File: src/rtl/pipeline_fetch_queue.sv
// Instruction fetch front end: PC generation, synchronous instruction-memory
// reads, and a small FIFO of {instruction, PC} entries toward decode.
// It stops fetching after a HALT opcode (2'b11) and restarts on redirect.
module pipeline_fetch_queue #(
  parameter int ADDR_W  = 8,
  parameter int INSTR_W = 16,
  parameter int DEPTH   = 4
) (
  input  logic                     clk,
  input  logic                     reset,
  output logic                     imem_req,
  output logic [ADDR_W-1:0]        imem_addr,
  input  logic [INSTR_W-1:0]       imem_rdata,
  output logic                     dec_valid,
  input  logic                     dec_ready,
  output logic [INSTR_W-1:0]       dec_instr,
  output logic [ADDR_W-1:0]        dec_pc,
  input  logic                     redirect,
  input  logic [ADDR_W-1:0]        redirect_pc,
  output logic                     halted,
  output logic [$clog2(DEPTH):0]   count
);

  localparam int PTR_W = $clog2(DEPTH);
  localparam int CNT_W = PTR_W + 1;
  localparam logic [CNT_W:0] DEPTH_EXT = DEPTH[CNT_W:0];
  localparam logic [1:0]     OP_HALT   = 2'b11;

  typedef enum logic [0:0] {
    ST_RUN  = 1'b0,
    ST_HALT = 1'b1
  } state_e;

  state_e              st_q, st_d;
  logic [ADDR_W-1:0]   pc_q, pc_d;
  logic [ADDR_W-1:0]   issue_pc_q, issue_pc_d;
  logic                inflight_q, inflight_d;
  logic [PTR_W-1:0]    wr_ptr_q, wr_ptr_d;
  logic [PTR_W-1:0]    rd_ptr_q, rd_ptr_d;
  logic [CNT_W-1:0]    count_q, count_d;
  logic [INSTR_W-1:0]  hold_instr_q, hold_instr_d;
  logic [ADDR_W-1:0]   hold_pc_q, hold_pc_d;
  logic [INSTR_W-1:0]  fifo_instr_q [DEPTH];
  logic [ADDR_W-1:0]   fifo_pc_q [DEPTH];

  logic                resp_live;
  logic                resp_halt;
  logic                push;
  logic                pop;
  logic [CNT_W:0]      occupancy;

  // Handshake, issue decision and head presentation.
  // A returning HALT word blocks issue in its own cycle so nothing is
  // fetched past the HALT instruction.
  always_comb begin
    resp_live = inflight_q && !redirect;
    resp_halt = resp_live && (imem_rdata[INSTR_W-1 -: 2] == OP_HALT);
    occupancy = {1'b0, count_q} + {{CNT_W{1'b0}}, inflight_q};
    imem_req  = reset && (st_q == ST_RUN) && !redirect && !resp_halt &&
                (occupancy < DEPTH_EXT);
    imem_addr = pc_q;
    dec_valid = (count_q != {CNT_W{1'b0}});
    pop       = dec_valid && dec_ready;
    push      = resp_live;
    halted    = (st_q == ST_HALT);
    count     = count_q;
    if (dec_valid) begin
      dec_instr = fifo_instr_q[rd_ptr_q];
      dec_pc    = fifo_pc_q[rd_ptr_q];
    end else begin
      dec_instr = hold_instr_q;
      dec_pc    = hold_pc_q;
    end
  end

  // Next-state logic for PC, fetch state, in-flight tracking and FIFO pointers.
  always_comb begin
    st_d         = st_q;
    pc_d         = pc_q;
    issue_pc_d   = issue_pc_q;
    inflight_d   = inflight_q;
    wr_ptr_d     = wr_ptr_q;
    rd_ptr_d     = rd_ptr_q;
    count_d      = count_q;
    hold_instr_d = hold_instr_q;
    hold_pc_d    = hold_pc_q;

    if (dec_valid) begin
      hold_instr_d = dec_instr;
      hold_pc_d    = dec_pc;
    end else begin
      hold_instr_d = hold_instr_q;
      hold_pc_d    = hold_pc_q;
    end

    if (redirect) begin
      // Flush: any pending response is dropped because inflight clears and
      // no request is issued in this cycle.
      st_d       = ST_RUN;
      pc_d       = redirect_pc;
      inflight_d = 1'b0;
      wr_ptr_d   = {PTR_W{1'b0}};
      rd_ptr_d   = {PTR_W{1'b0}};
      count_d    = {CNT_W{1'b0}};
    end else begin
      if (imem_req) begin
        pc_d       = pc_q + ADDR_W'(1'b1);
        issue_pc_d = pc_q;
      end else begin
        pc_d       = pc_q;
        issue_pc_d = issue_pc_q;
      end
      inflight_d = imem_req;

      if (resp_halt) begin
        st_d = ST_HALT;
      end else begin
        st_d = st_q;
      end

      if (push) begin
        wr_ptr_d = wr_ptr_q + PTR_W'(1'b1);
      end else begin
        wr_ptr_d = wr_ptr_q;
      end

      if (pop) begin
        rd_ptr_d = rd_ptr_q + PTR_W'(1'b1);
      end else begin
        rd_ptr_d = rd_ptr_q;
      end

      case ({push, pop})
        2'b10:   count_d = count_q + CNT_W'(1'b1);
        2'b01:   count_d = count_q - CNT_W'(1'b1);
        default: count_d = count_q;
      endcase
    end
  end

  // Control state registers with synchronous active-low reset.
  always_ff @(posedge clk) begin
    if (!reset) begin
      st_q         <= ST_RUN;
      pc_q         <= {ADDR_W{1'b0}};
      issue_pc_q   <= {ADDR_W{1'b0}};
      inflight_q   <= 1'b0;
      wr_ptr_q     <= {PTR_W{1'b0}};
      rd_ptr_q     <= {PTR_W{1'b0}};
      count_q      <= {CNT_W{1'b0}};
      hold_instr_q <= {INSTR_W{1'b0}};
      hold_pc_q    <= {ADDR_W{1'b0}};
    end else begin
      st_q         <= st_d;
      pc_q         <= pc_d;
      issue_pc_q   <= issue_pc_d;
      inflight_q   <= inflight_d;
      wr_ptr_q     <= wr_ptr_d;
      rd_ptr_q     <= rd_ptr_d;
      count_q      <= count_d;
      hold_instr_q <= hold_instr_d;
      hold_pc_q    <= hold_pc_d;
    end
  end

  // FIFO storage; contents are only observed while count is non-zero, so no reset.
  always_ff @(posedge clk) begin
    if (reset && push) begin
      fifo_instr_q[wr_ptr_q] <= imem_rdata;
      fifo_pc_q[wr_ptr_q]    <= issue_pc_q;
    end
  end

endmodule

File: config.mk
export PLATFORM = asap7
export DESIGN_NAME = pipeline_fetch_queue
export DESIGN_NICKNAME = d
export VERILOG_FILES = /design/src/rtl/pipeline_fetch_queue.sv
export SDC_FILE = /design/constraint.sdc
export NUM_CORES = 1
export LEC_CHECK = 0
export BUFFER_PORTS_ARGS = -buffer_cell BUFx2_ASAP7_75t_R
export CORE_MARGIN = 1.5
export CORE_UTILIZATION = 60
export CORNER = TC
export DETAILED_ROUTE_END_ITERATION = 7
export MAX_ROUTING_LAYER = M5
export PLACE_DENSITY_LB_ADDON = 0.25
export SLEW_MARGIN = 20
export SYNTH_ARGS = -nofsm -noshare
export SYNTH_HDL_FRONTEND = slang
export SYNTH_SLANG_ARGS = --single-unit
export TNS_END_PERCENT = 20
File: constraint.sdc
# times in ps, capacitances in fF
create_clock -name clk -period 280 [get_ports clk]
set_input_delay 28 -clock clk [delete_from_list [all_inputs] [get_ports clk]]
set_output_delay 28 -clock clk [all_outputs]
set_load 0.5 [all_outputs]
### Word-level counts from Yosys, hierarchy flattened

Memory sizes are Yosys's and may differ from the RTL's. A register that Yosys moved wholly into a read port is not among the register bits.
Cells that the tools add are included.

| word-level totals | value |
|---|---|
| register bits | 49 |
| bits in writable memories | 96 |
| bits of input ports | 28 |
| output and inout bits | 38 |
| memories kept | 2 |

Memory list:

| memory | depth | width | rd ports | clocked after Yosys merged registers in | write ports | RTL line | source |
|---|---|---|---|---|---|---|---|
| fifo_instr_q | 4 | 16 | 1 | 1 | 1 | 43 | `logic [INSTR_W-1:0] fifo_instr_q [DEPTH];` |
| fifo_pc_q | 4 | 8 | 1 | 1 | 1 | 44 | `logic [ADDR_W-1:0] fifo_pc_q [DEPTH];` |

| cells by class | value |
|---|---|
| bitwise operators | 3 |
| reduce and logical (&&, ||, !) cells | 15 |
| add/subtract/negate cells | 6 |
| equal/unequal tests | 3 |
| muxes and demuxes | 11 |
| magnitude comparators | 1 |

Operators with widths:

| kind | count |
|---|---|
| 2-to-1 mux 8 bit | 3 |
| 2-to-1 mux 16 bit | 1 |
| adder 8 x 1 -> 8 bit (second input constant) | 1 |
| logical AND 1 bit | 8 |
| 2-to-1 mux 2 bit | 4 |
| case mux 3 bit (2 select lines) | 1 |
| adder 2 x 1 -> 2 bit (second input constant) | 2 |
| adder 3 x 1 -> 4 bit | 1 |
| equality test 2 bit (second input constant) | 2 |
| < comparator 4 x 3 -> 1 bit (second input constant) | 1 |
| nonzero test 2 bit | 2 |
| adder 3 x 1 -> 3 bit (second input constant) | 1 |
| NOT 1 bit | 3 |
| nonzero test 3 bit | 1 |
| subtractor 3 x 1 -> 3 bit (second input constant) | 1 |
| equality test 2 x 1 -> 1 bit (second input constant) | 1 |
| logical NOT 1 bit | 2 |
| 2-to-1 mux 1 bit | 2 |
| AND reduction 2 bit | 1 |
| OR reduction 2 bit | 1 |

### Longest topological paths before layout

Gate-level depths: netlist of the first run.

| logic depth | value |
|---|---|
| depth after elaboration | 8 |
| mapped depth | 7 |
| mapped depth without buffers | 5 |

### Worst setup path before layout of the first run

OpenSTA, ideal clock, no wires.

| timing path | value |
|---|---|
| path kind | register -> register |
| start | register count_q[0], in the netlist count[0] |
| end | register (tool-made name) |
| buffers on the path | 3 |
| stages on the path, launching flop included | 8 |
| required time | 259.9 ps |
| setup slack | 26.2 ps |
| arrival time | 233.7 ps |
| cell sequence | DFFHQNx1 -> BUFx3 -> AND3x1 -> BUFx3 -> BUFx4f -> OR3x2 -> XOR2x2 -> AND2x2 |

RTL lines:

| item | RTL line | source |
|---|---|---|
| start: declaration | 40 | `logic [CNT_W-1:0] count_q, count_d;` |
| start signal: assignment | 150 | `count_q <= {CNT_W{1'b0}};` |
| start signal: assignment | 160 | `count_q <= count_d;` |

==> results_dict.tcl, run 1 <==
set metrics [dict create \
    dpl_cell_area_um2 105 \
    ys_types 33 \
    final.fill_count 786 \
    drcViolationCount 0 \
    core_region_area_um2 164 \
    cts_tree "done" \
    wirelength_mm 1.96 \
    io_pins 66 \
    numCtsBuffers 17 \
    final.setup_skew_ps 4.38 \
    violations "negative setup slack" \
    hp-start "imem_rdata[14]" \
    setup_viol 25 \
    die_area_um2 254 \
    layout_min_cycle_time_ps 333 \
    worst-path-buf-inv 3 \
    min_to "fifo_instr_q[3][14]" \
    num_vias 6966 \
    synth_nets 783 \
    synth.top_cells.by_area "DFFHQNx1 43%, NAND2x1 11%, OA211x2 7.1%, OA21x2 6.8%, OA31x2 6.5%" \
    drt_iter0_markers 144 \
    clk_latency_ps 83 \
    numClockSinks 147 \
    slew_viol_final 0 \
    hold_depth 4 \
    ys_ff_latch 147 \
    reg2reg_depth 5 \
    p_total_mw 1.61 \
    fin_hold_ws_ps 4.59 \
    status "finished, violations left" \
    postRouteAntennaNets 0 \
    die_w_um 15.9 \
    yosysWarningCount 1 \
    synth-xor-area-share_pct 0.959 \
    critPathCaptureType "primary output" \
    finalWeightedCongestion 0.581 \
    wire_per_inst_um 1.97 \
    final_cell_area_um2 119 \
    arrival_ps 305 \
    cp.required_ps 252 \
    slew_headroom_pct 70.2 \
    crit_top_cell "BUFx6f" \
    cts_htree_levels 4 \
    cts_root_buf "BUFx4" \
    slowest_delay_ps 80 \
    cp_top_family "flip-flops" \
    leakage_nw 117 \
    dpl.hpwl_mm 1.19 \
    period_share_pct 119 \
    path_class "reg -> out" \
    yosysTopAreaCell "DFFHQNx1" \
    postSynthAreaPerCell_um2 0.133 \
    rsz0062_at_grt "true" \
    synth_compound_area_share_pct 25.3 \
    clk_path_buf_depth 2 \
    vdd_ir_drop_max_mv 4.14 \
    fp.dieH_um 15.9 \
    grt_max_degree 38 \
    path_clk_slew_ps 15 \
    cpMaxStageDelayCell "DFFHQNx3" \
    diodes 0 \
    grt_usage_pct 12.6 \
    cp_max_fo 5 \
    synth_comb_area_leader "compound AO/OA/AOI/OAI gates" \
    first_pass_iters 4 \
    synth_area_um2 100 \
    startpoint_type "register" \
    rows 47 \
    r2r-start "inflight_q" \
    portBuffers 65 \
    yosysSeqAreaShare_pct 42.7 \
    worstHoldPathType "in -> reg" \
    hold_viol_final 0 \
    r2r-end "fifo_instr_q[1][8]" \
    synthAdderAreaFrac_pct 0 \
    nets 916 \
    areaGrowthSynthToFinish_pct 18.4 \
    grt_overflow 0 \
    ff2ff_setup_slack_ps 17 \
    max_freq_mhz 3010 \
    start_util_pct 61.3 \
    final.setup.worst_slack_ps -52.8 \
    netlist_instances 755 \
    grt_pass1_wl_mm 3.16 \
    via_per_inst 7.02 \
    drv_cap 0 \
    grt_pass1_vias 6678 \
    drive_above_1_share_pct 48.0 \
    cp_cell_sequence "BUFx6f, BUFx6f, NAND2x1, OA211x2, OA31x2, BUFx3" \
    powerDensity_mw_per_mm2 13600 \
    worst_pin_slew_ps 95.3 \
    netlist.area_leader.share_pct 42.7 \
    synth_simple_gate_area_share_pct 22.4 \
]
synthesized netlist by cell type (all sizes together):
library cell    n
DFFHQN        147
NAND2         131
INV            86
OA21           67
OA211          61
BUF            56
AND2           54
AO21           41
OA31           30
NOR2           22
OR3            18
AO32            8
AND3            6
AND4            5
OR4             4
XNOR2           4
NOR3            3
OAI21           3
OR5             3
AND5            2
OR2             2
XOR2            2
area by class of cell:
class | count | area [um2] | area share, %
inverter | 86 | 3.86 | 3.25
clock inverter | 2 | 0.146 | 0.123
multi-input combinational | 466 | 49.1 | 41.3
sequential | 147 | 42.9 | 36.1
clock buffer | 27 | 4.71 | 3.96
tap | 94 | 2.74 | 2.31
timing repair buffer | 170 | 15.3 | 12.9
worst max path at each step:
stage / startpoint / end / slack (ps) / depth (start not counted)
floorplan: count[0] / register / 26 / 7
global placement: count[0] / dec_pc[2] / 22 / 4
detailed placement: inflight_q / fifo_pc_q[1][6] / 18 / 5
CTS: register / dec_pc[2] / -53 / 6
global route: register / dec_instr[3] / -63 / 6
finish: register / dec_instr[3] / -53 / 6
flip-flops by register name (all words and copies together), names as in the netlist, 3 cells and up, named ones only:
signal,cells
fifo_instr_q,64
hold_instr_q,16
count,3
hold_pc_q,8
imem_addr,8
issue_pc_q,8
fifo_pc_q,32
timing repair:
item	4_1_cts	5_1_grt
setup endpoints to repair	25	26
setup buffers	9	1
resized for setup	44	11
hold buffers	57	8
pin swaps	20	26
cloned	8	1
endpoints found under the hold margin	77	8
worst register-to-register path: stages, from the launching register on:
cell	delay [ps]
DFFHQNx2	76
BUFx3	33
OR5x1	49
BUFx6f	37
NAND2x1	31
OA21x2	24
power by group:
group          leakage [nW]  switching [mW]  internal (mW)
combinational          77.3           0.107          0.177
clock                  6.92           0.226          0.336
sequential             33.0          0.0482          0.717
total                   117           0.381           1.23
kinds of logic (layout without fill, tap and decap cells):
family,after synthesis,in the layout
AO/OA/AOI/OAI,210,210
XOR/XNOR,6,6
flip-flops,147,147
buffers and inverters,142,285
AND/OR/NAND/NOR,250,250
layer usage:
layer  GRT usage, %  part of all wire [%]  up-vias  wire (um)
M7                -                     0        -          0
M6                -                     0        0          0
M5             2.75                   3.1        0         61
M4             2.40                   8.0       65        156
M3             19.7                    50      361        974
M2             22.1                    39     3766        764
M1                -                     -     2774          -
cell usage in the layout, fill, tap and decap left out, types with 20 or more instances in the layout:
cell      netlist  routed
DFFHQNx1      147     145
NAND2x1       130     128
BUFx2          33     115
INVx1          83      83
OA21x2         67      67
OA211x2        61      61
AND2x2         54      54
AO21x1         41      41
BUFx3          18      35
OA31x2         30      30
NOR2x1         21      21
BUFx10          0      20
through the flow:
| stage | util, % | worst slack (ps) | std cells | setup TNS, ps |
|---|---|---|---|---|
| 4_1_cts | 71.8 | -53.4 | 982 | -1252 |
| 5_1_grt | 72.5 | -62.6 | 992 | -1509 |
| 3_3_place_gp | 64.4 | 21.6 | 879 | 0 |
| 2_1_floorplan | - | 26.2 | 755 | 0 |
| 3_5_place_dp | 64.4 | 18.0 | 879 | 0 |
| 6_report | 72.5 | -52.8 | 992 | -1245 |
Note: power is estimated with default switching activity, not from simulation.
==> run 2: changes to the inputs <==
--- a/config.mk
+++ b/config.mk
@@ -12,6 +12,7 @@
 export DETAILED_ROUTE_END_ITERATION = 7
 export MAX_ROUTING_LAYER = M5
 export PLACE_DENSITY_LB_ADDON = 0.25
+export RECOVER_POWER = 25
 export SLEW_MARGIN = 20
 export SYNTH_ARGS = -nofsm -noshare
 export SYNTH_HDL_FRONTEND = slang
==> results_dict.tcl, run 2 (same netlist as run 1, synthesis figures left out) <==
set metrics [dict create \
    status "finished, violations left" \
    violations "negative setup slack" \
    max_freq_mhz 3000 \
    wirelength_mm 1.96 \
    final.setup_skew_ps 4.43 \
    path_clk_slew_ps 15 \
    cp.required_ps 252 \
    drive_above_1_share_pct 47.8 \
    final.fill_count 790 \
    portBuffers 65 \
    slew_viol_final 0 \
    layout_min_cycle_time_ps 333 \
    fp.dieH_um 15.9 \
    num_vias 7022 \
    wl_m2_um 769 \
    dp_cells 879 \
    drcViolationCount 0 \
    worst_pin_slew_ps 94.8 \
    clk_latency_ps 83 \
    worstHoldPathType "in -> reg" \
    core_region_area_um2 164 \
    diodes 0 \
    die_area_um2 254 \
    fin_hold_ws_ps 4.71 \
    layout_commonest_cell "DFFHQNx1" \
    leakage_nw 117 \
    path_class "reg -> out" \
    fin_util_pct 72.5 \
    first_pass_iters 4 \
    final_cell_mix "145 x DFFHQNx1, 129 x NAND2x1, 117 x BUFx2" \
    setup_viol 25 \
    nets 916 \
    regArea_um2 42.9 \
    period_share_pct 119 \
    cp_max_fo 7 \
    grt_max_degree 38 \
    hold_viol_final 0 \
    rows 47 \
    cp_top_family "flip-flops" \
    rsz0062_at_grt "true" \
    start_util_pct 61.3 \
    grt_overflow 0 \
    numClockSinks 147 \
    vdd_ir_drop_max_mv 4.14 \
    postRouteAntennaNets 0 \
    multiInputGateArea_um2 49.0 \
    numCtsBuffers 17 \
    ff2ff_setup_slack_ps 10 \
    finalWeightedCongestion 0.581 \
    cts_tree "done" \
    cp_cell_sequence "BUFx6f, BUFx12f, NAND2x1, OA211x2, OA31x2, BUFx3" \
    drv_cap 0 \
    wl_m4_um 157 \
    io_pins 66 \
    final.setup.worst_slack_ps -53.2 \
    cts_root_buf "BUFx4" \
    grt_pass1_wl_mm 3.16 \
    areaGrowthSynthToFinish_pct 18.3 \
    powerDensity_mw_per_mm2 13600 \
    regMostFlops "fifo_instr_q" \
    slew_headroom_pct 70.4 \
    fin_cells 992 \
    startpoint_type "register" \
    worst-path-buf-inv 3 \
    slowest_delay_ps 80 \
    arrival_ps 305 \
    fin_setup_tns_ps -1246 \
    dr_wl_m3_um 975 \
    via_per_inst 7.08 \
    wire_per_inst_um 1.98 \
    dpl.hpwl_mm 1.19 \
    drt_iter0_markers 148 \
    cpMaxStageDelayCell "DFFHQNx3" \
    die_w_um 15.9 \
    clk_path_buf_depth 2 \
    reg_top3 "fifo_instr_q: 64 flops, fifo_pc_q: 32 flops, hold_instr_q: 16 flops" \
    cts_htree_levels 4 \
    largest_reg_flops 64 \
    grt_pass1_vias 6678 \
    grt_usage_pct 12.6 \
    critPathCaptureType "primary output" \
]
run 2: final timing paths:
kind	start	endpoint	cells after the start
setup / recovery	register	dec_pc[0]	6
hold / removal	imem_rdata[14]	fifo_instr_q[3][14]	4
setup reg to reg	inflight_q	fifo_instr_q[0][0]	6
hold reg to reg	issue_pc_q[2]	fifo_pc_q[0][2]	2
run 2: stage by stage:
step / cell area [um2] / setup WS [ps] / power, mW
2_1_floorplan: 100 / 26.2 / 1.00
3_3_place_gp: 105 / 21.6 / 1.04
3_5_place_dp: 105 / 18.0 / 1.04
4_1_cts: 118 / -53.4 / 1.61
5_1_grt: 119 / -62.6 / 1.65
6_report: 119 / -53.2 / 1.61
run 2: power breakdown:
part / total (mW) / internal (mW) / switching (mW) / leakage, nW
Sequential: 0.765 / 0.717 / 0.0478 / 33.0
Combinational: 0.284 / 0.177 / 0.107 / 77.1
Clock: 0.561 / 0.335 / 0.225 / 6.92
Total: 1.61 / 1.23 / 0.380 / 117
run 2: layout make-up:
cell class,instances,share of cell area [%]
Timing Repair Buffer,170,12.9
Sequential cell,147,36.2
Clock buffer,27,3.97
Inverter,86,3.23
Clock inverter,2,0.123
Tap cell,94,2.31
Multi-Input combinational cell,466,41.3
run 2: repair_timing:
| item | 4_1_cts | 5_1_grt |
|---|---|---|
| setup buffers | 9 | 1 |
| cloned | 8 | 1 |
| hold endpoints to repair | 77 | 8 |
| setup endpoints to repair | 25 | 26 |
| pin swaps | 20 | 26 |
| gates resized for setup | 44 | 11 |
| hold buffers | 57 | 8 |
run 2: metal layers:
layer	share of wire (%)	track usage, %	vias up
M2	39	22.1	3810
M5	3.1	2.75	0
M6	0	-	0
M4	8.0	2.40	67
M7	0	-	-
M1	-	-	2774
M3	50	19.7	371
run 2: worst register-to-register path, stage delays in order, from the launching register on:
cell	delay [ps]
DFFHQNx2	76
BUFx2	36
INVx1	14
AND5x1	44
BUFx6f	36
NOR2x1	34
AO21x1	24
==> run 3: changes to the inputs <==
--- a/config.mk
+++ b/config.mk
@@ -9,7 +9,9 @@
 export CORE_MARGIN = 1.5
 export CORE_UTILIZATION = 60
 export CORNER = TC
+export CTS_CLUSTER_DIAMETER = 50
 export DETAILED_ROUTE_END_ITERATION = 7
+export HOLD_SLACK_MARGIN = 12.0
 export MAX_ROUTING_LAYER = M5
 export PLACE_DENSITY_LB_ADDON = 0.25
 export RECOVER_POWER = 25
==> constraint.sdc (replaced) <==
# times in ps, capacitances in fF
create_clock -name clk -period 280 [get_ports clk]
set_input_delay 28 -clock clk [delete_from_list [all_inputs] [get_ports clk]]
set_output_delay 28 -clock clk [all_outputs]
set_load 2 [all_outputs]
==> results_dict.tcl, run 3 (same netlist as run 1, synthesis figures left out) <==
set metrics [dict create \
    portBuffers 65 \
    largest_reg_flops 64 \
    regMostFlops "fifo_instr_q" \
    cp_max_fo 24 \
    dp_cells 883 \
    drcViolationCount 0 \
    cp_cell_sequence "BUFx6f, BUFx12f, NAND2x1, OA211x2, OA31x2, BUFx2" \
    cpMaxStageDelayCell "DFFHQNx3" \
    via_per_inst 6.92 \
    powerDensity_mw_per_mm2 14000 \
    wire_per_inst_um 1.91 \
    cts_tree "done" \
    grt_pass1_vias 6753 \
    grt_overflow 0 \
    start_util_pct 61.3 \
    num_vias 7148 \
    worst_pin_slew_ps 93.6 \
    diodes 0 \
    clk_latency_ps 85 \
    grt_max_degree 57 \
    setup_viol 43 \
    violations "negative setup slack" \
    drive_above_1_share_pct 50.1 \
    leakage_nw 120 \
    rows 47 \
    ff2ff_setup_slack_ps -7 \
    worstHoldPathType "in -> reg" \
    reg_top3 "fifo_instr_q: 64 flops, fifo_pc_q: 32 flops, hold_instr_q: 16 flops" \
    arrival_ps 306 \
    areaGrowthSynthToFinish_pct 21.4 \
    first_pass_iters 3 \
    grtUsagem4_pct 2.48 \
    die_w_um 15.9 \
    fin_cells 1033 \
    wirelength_mm 1.98 \
    cts_root_buf "BUFx4" \
    gr-max-usage-layer "M2" \
    final_cell_mix "155 x BUFx2, 145 x DFFHQNx1, 130 x NAND2x1" \
    slew_headroom_pct 70.8 \
    startpoint_type "register" \
    critPathCaptureType "primary output" \
    p_total_mw 1.71 \
    dpl.hpwl_mm 1.22 \
    slowest_delay_ps 71 \
    drv_cap 0 \
    use_m3_pct 19.2 \
    cts_htree_levels 4 \
    cp.required_ps 252 \
    hold_viol_final 0 \
    finalWeightedCongestion 0.584 \
    io_pins 66 \
    grt_pass1_wl_mm 3.07 \
    numCtsBuffers 17 \
    fp.dieH_um 15.9 \
    slew_viol_final 0 \
    dpl_cell_area_um2 106 \
    vdd_ir_drop_max_mv 5.00 \
    drt_iter0_markers 196 \
    final_cell_area_um2 122 \
    clk_path_buf_depth 2 \
    layout_commonest_cell "BUFx2" \
    postRouteAntennaNets 0 \
    nets 955 \
    grt_usage_pct 12.1 \
    core_region_area_um2 164 \
    final.setup_skew_ps 5.89 \
    path_class "reg -> out" \
    status "finished, violations left" \
    period_share_pct 119 \
    max_freq_mhz 2990 \
    layout_min_cycle_time_ps 334 \
    numClockSinks 147 \
    use_m2_pct 20.7 \
    path_clk_slew_ps 16 \
    die_area_um2 254 \
    final.setup.worst_slack_ps -53.9 \
    rsz0062_at_grt "true" \
]
-- run 3: worst paths after layout --
kind / startpoint / to / depth (start not counted)
setup / recovery: register / dec_pc[3] / 6
hold / removal: imem_rdata[9] / fifo_instr_q[2][9] / 5
setup reg to reg: inflight_q / fifo_instr_q[0][4] / 8
hold reg to reg: issue_pc_q[2] / fifo_pc_q[0][2] / 2
-- run 3: what timing repair did --
item,4_1_cts,5_1_grt
hold buffers,95,0
cloned,0,3
pin swaps,1,4
gates resized for setup,7,31
endpoints found under the hold margin,82,0
endpoints found under the setup margin,25,47
setup buffers,6,15
-- run 3: per-layer routing --
| metal | routed length [um] | vias to the layer above |
|---|---|---|
| M3 | 984 | 388 |
| M2 | 750 | 3851 |
| M5 | 66 | 0 |
| M7 | 0 | - |
| M4 | 176 | 55 |
| M6 | 0 | 0 |
| M1 | - | 2854 |
-- run 3: final cells by class --
cell class	instances	area [um2]
multi-input cells	466	48.9
flip-flops and latches	147	42.9
fillers	758	41.9
repair buffers	209	17.9
clock buffers	22	4.77
inverters	86	3.88
well taps	94	2.74
clock inverters	9	0.758
-- run 3: worst max-delay path: cells and delay by family, from the launching register on --
kind / cells / cell delay [ps]
flip-flops: 1 / 71
AND/OR/NAND/NOR: 1 / 14
AO/OA/AOI/OAI: 2 / 58
buffers and inverters: 3 / 74
-- run 3: power breakdown --
group	leakage (nW)	switching [mW]	internal [mW]	total, mW
combinational	78.9	0.125	0.197	0.322
sequential	33.0	0.0479	0.716	0.764
clock	8.08	0.252	0.371	0.624
-- run 3: through the flow --
step / hold WS, ps / utilization, % / setup TNS [ps] / setup slack, ps
global route: 17.9 / 74.4 / -1751 / -65.6
detailed placement: 58.7 / 64.6 / 0 / 14.3
floorplan: 36.2 / - / 0 / 26.2
global placement: 58.2 / 64.6 / 0 / 20.7
finish: 21.9 / 74.4 / -1309 / -53.9
CTS: 20.0 / 72.7 / -1268 / -54.1
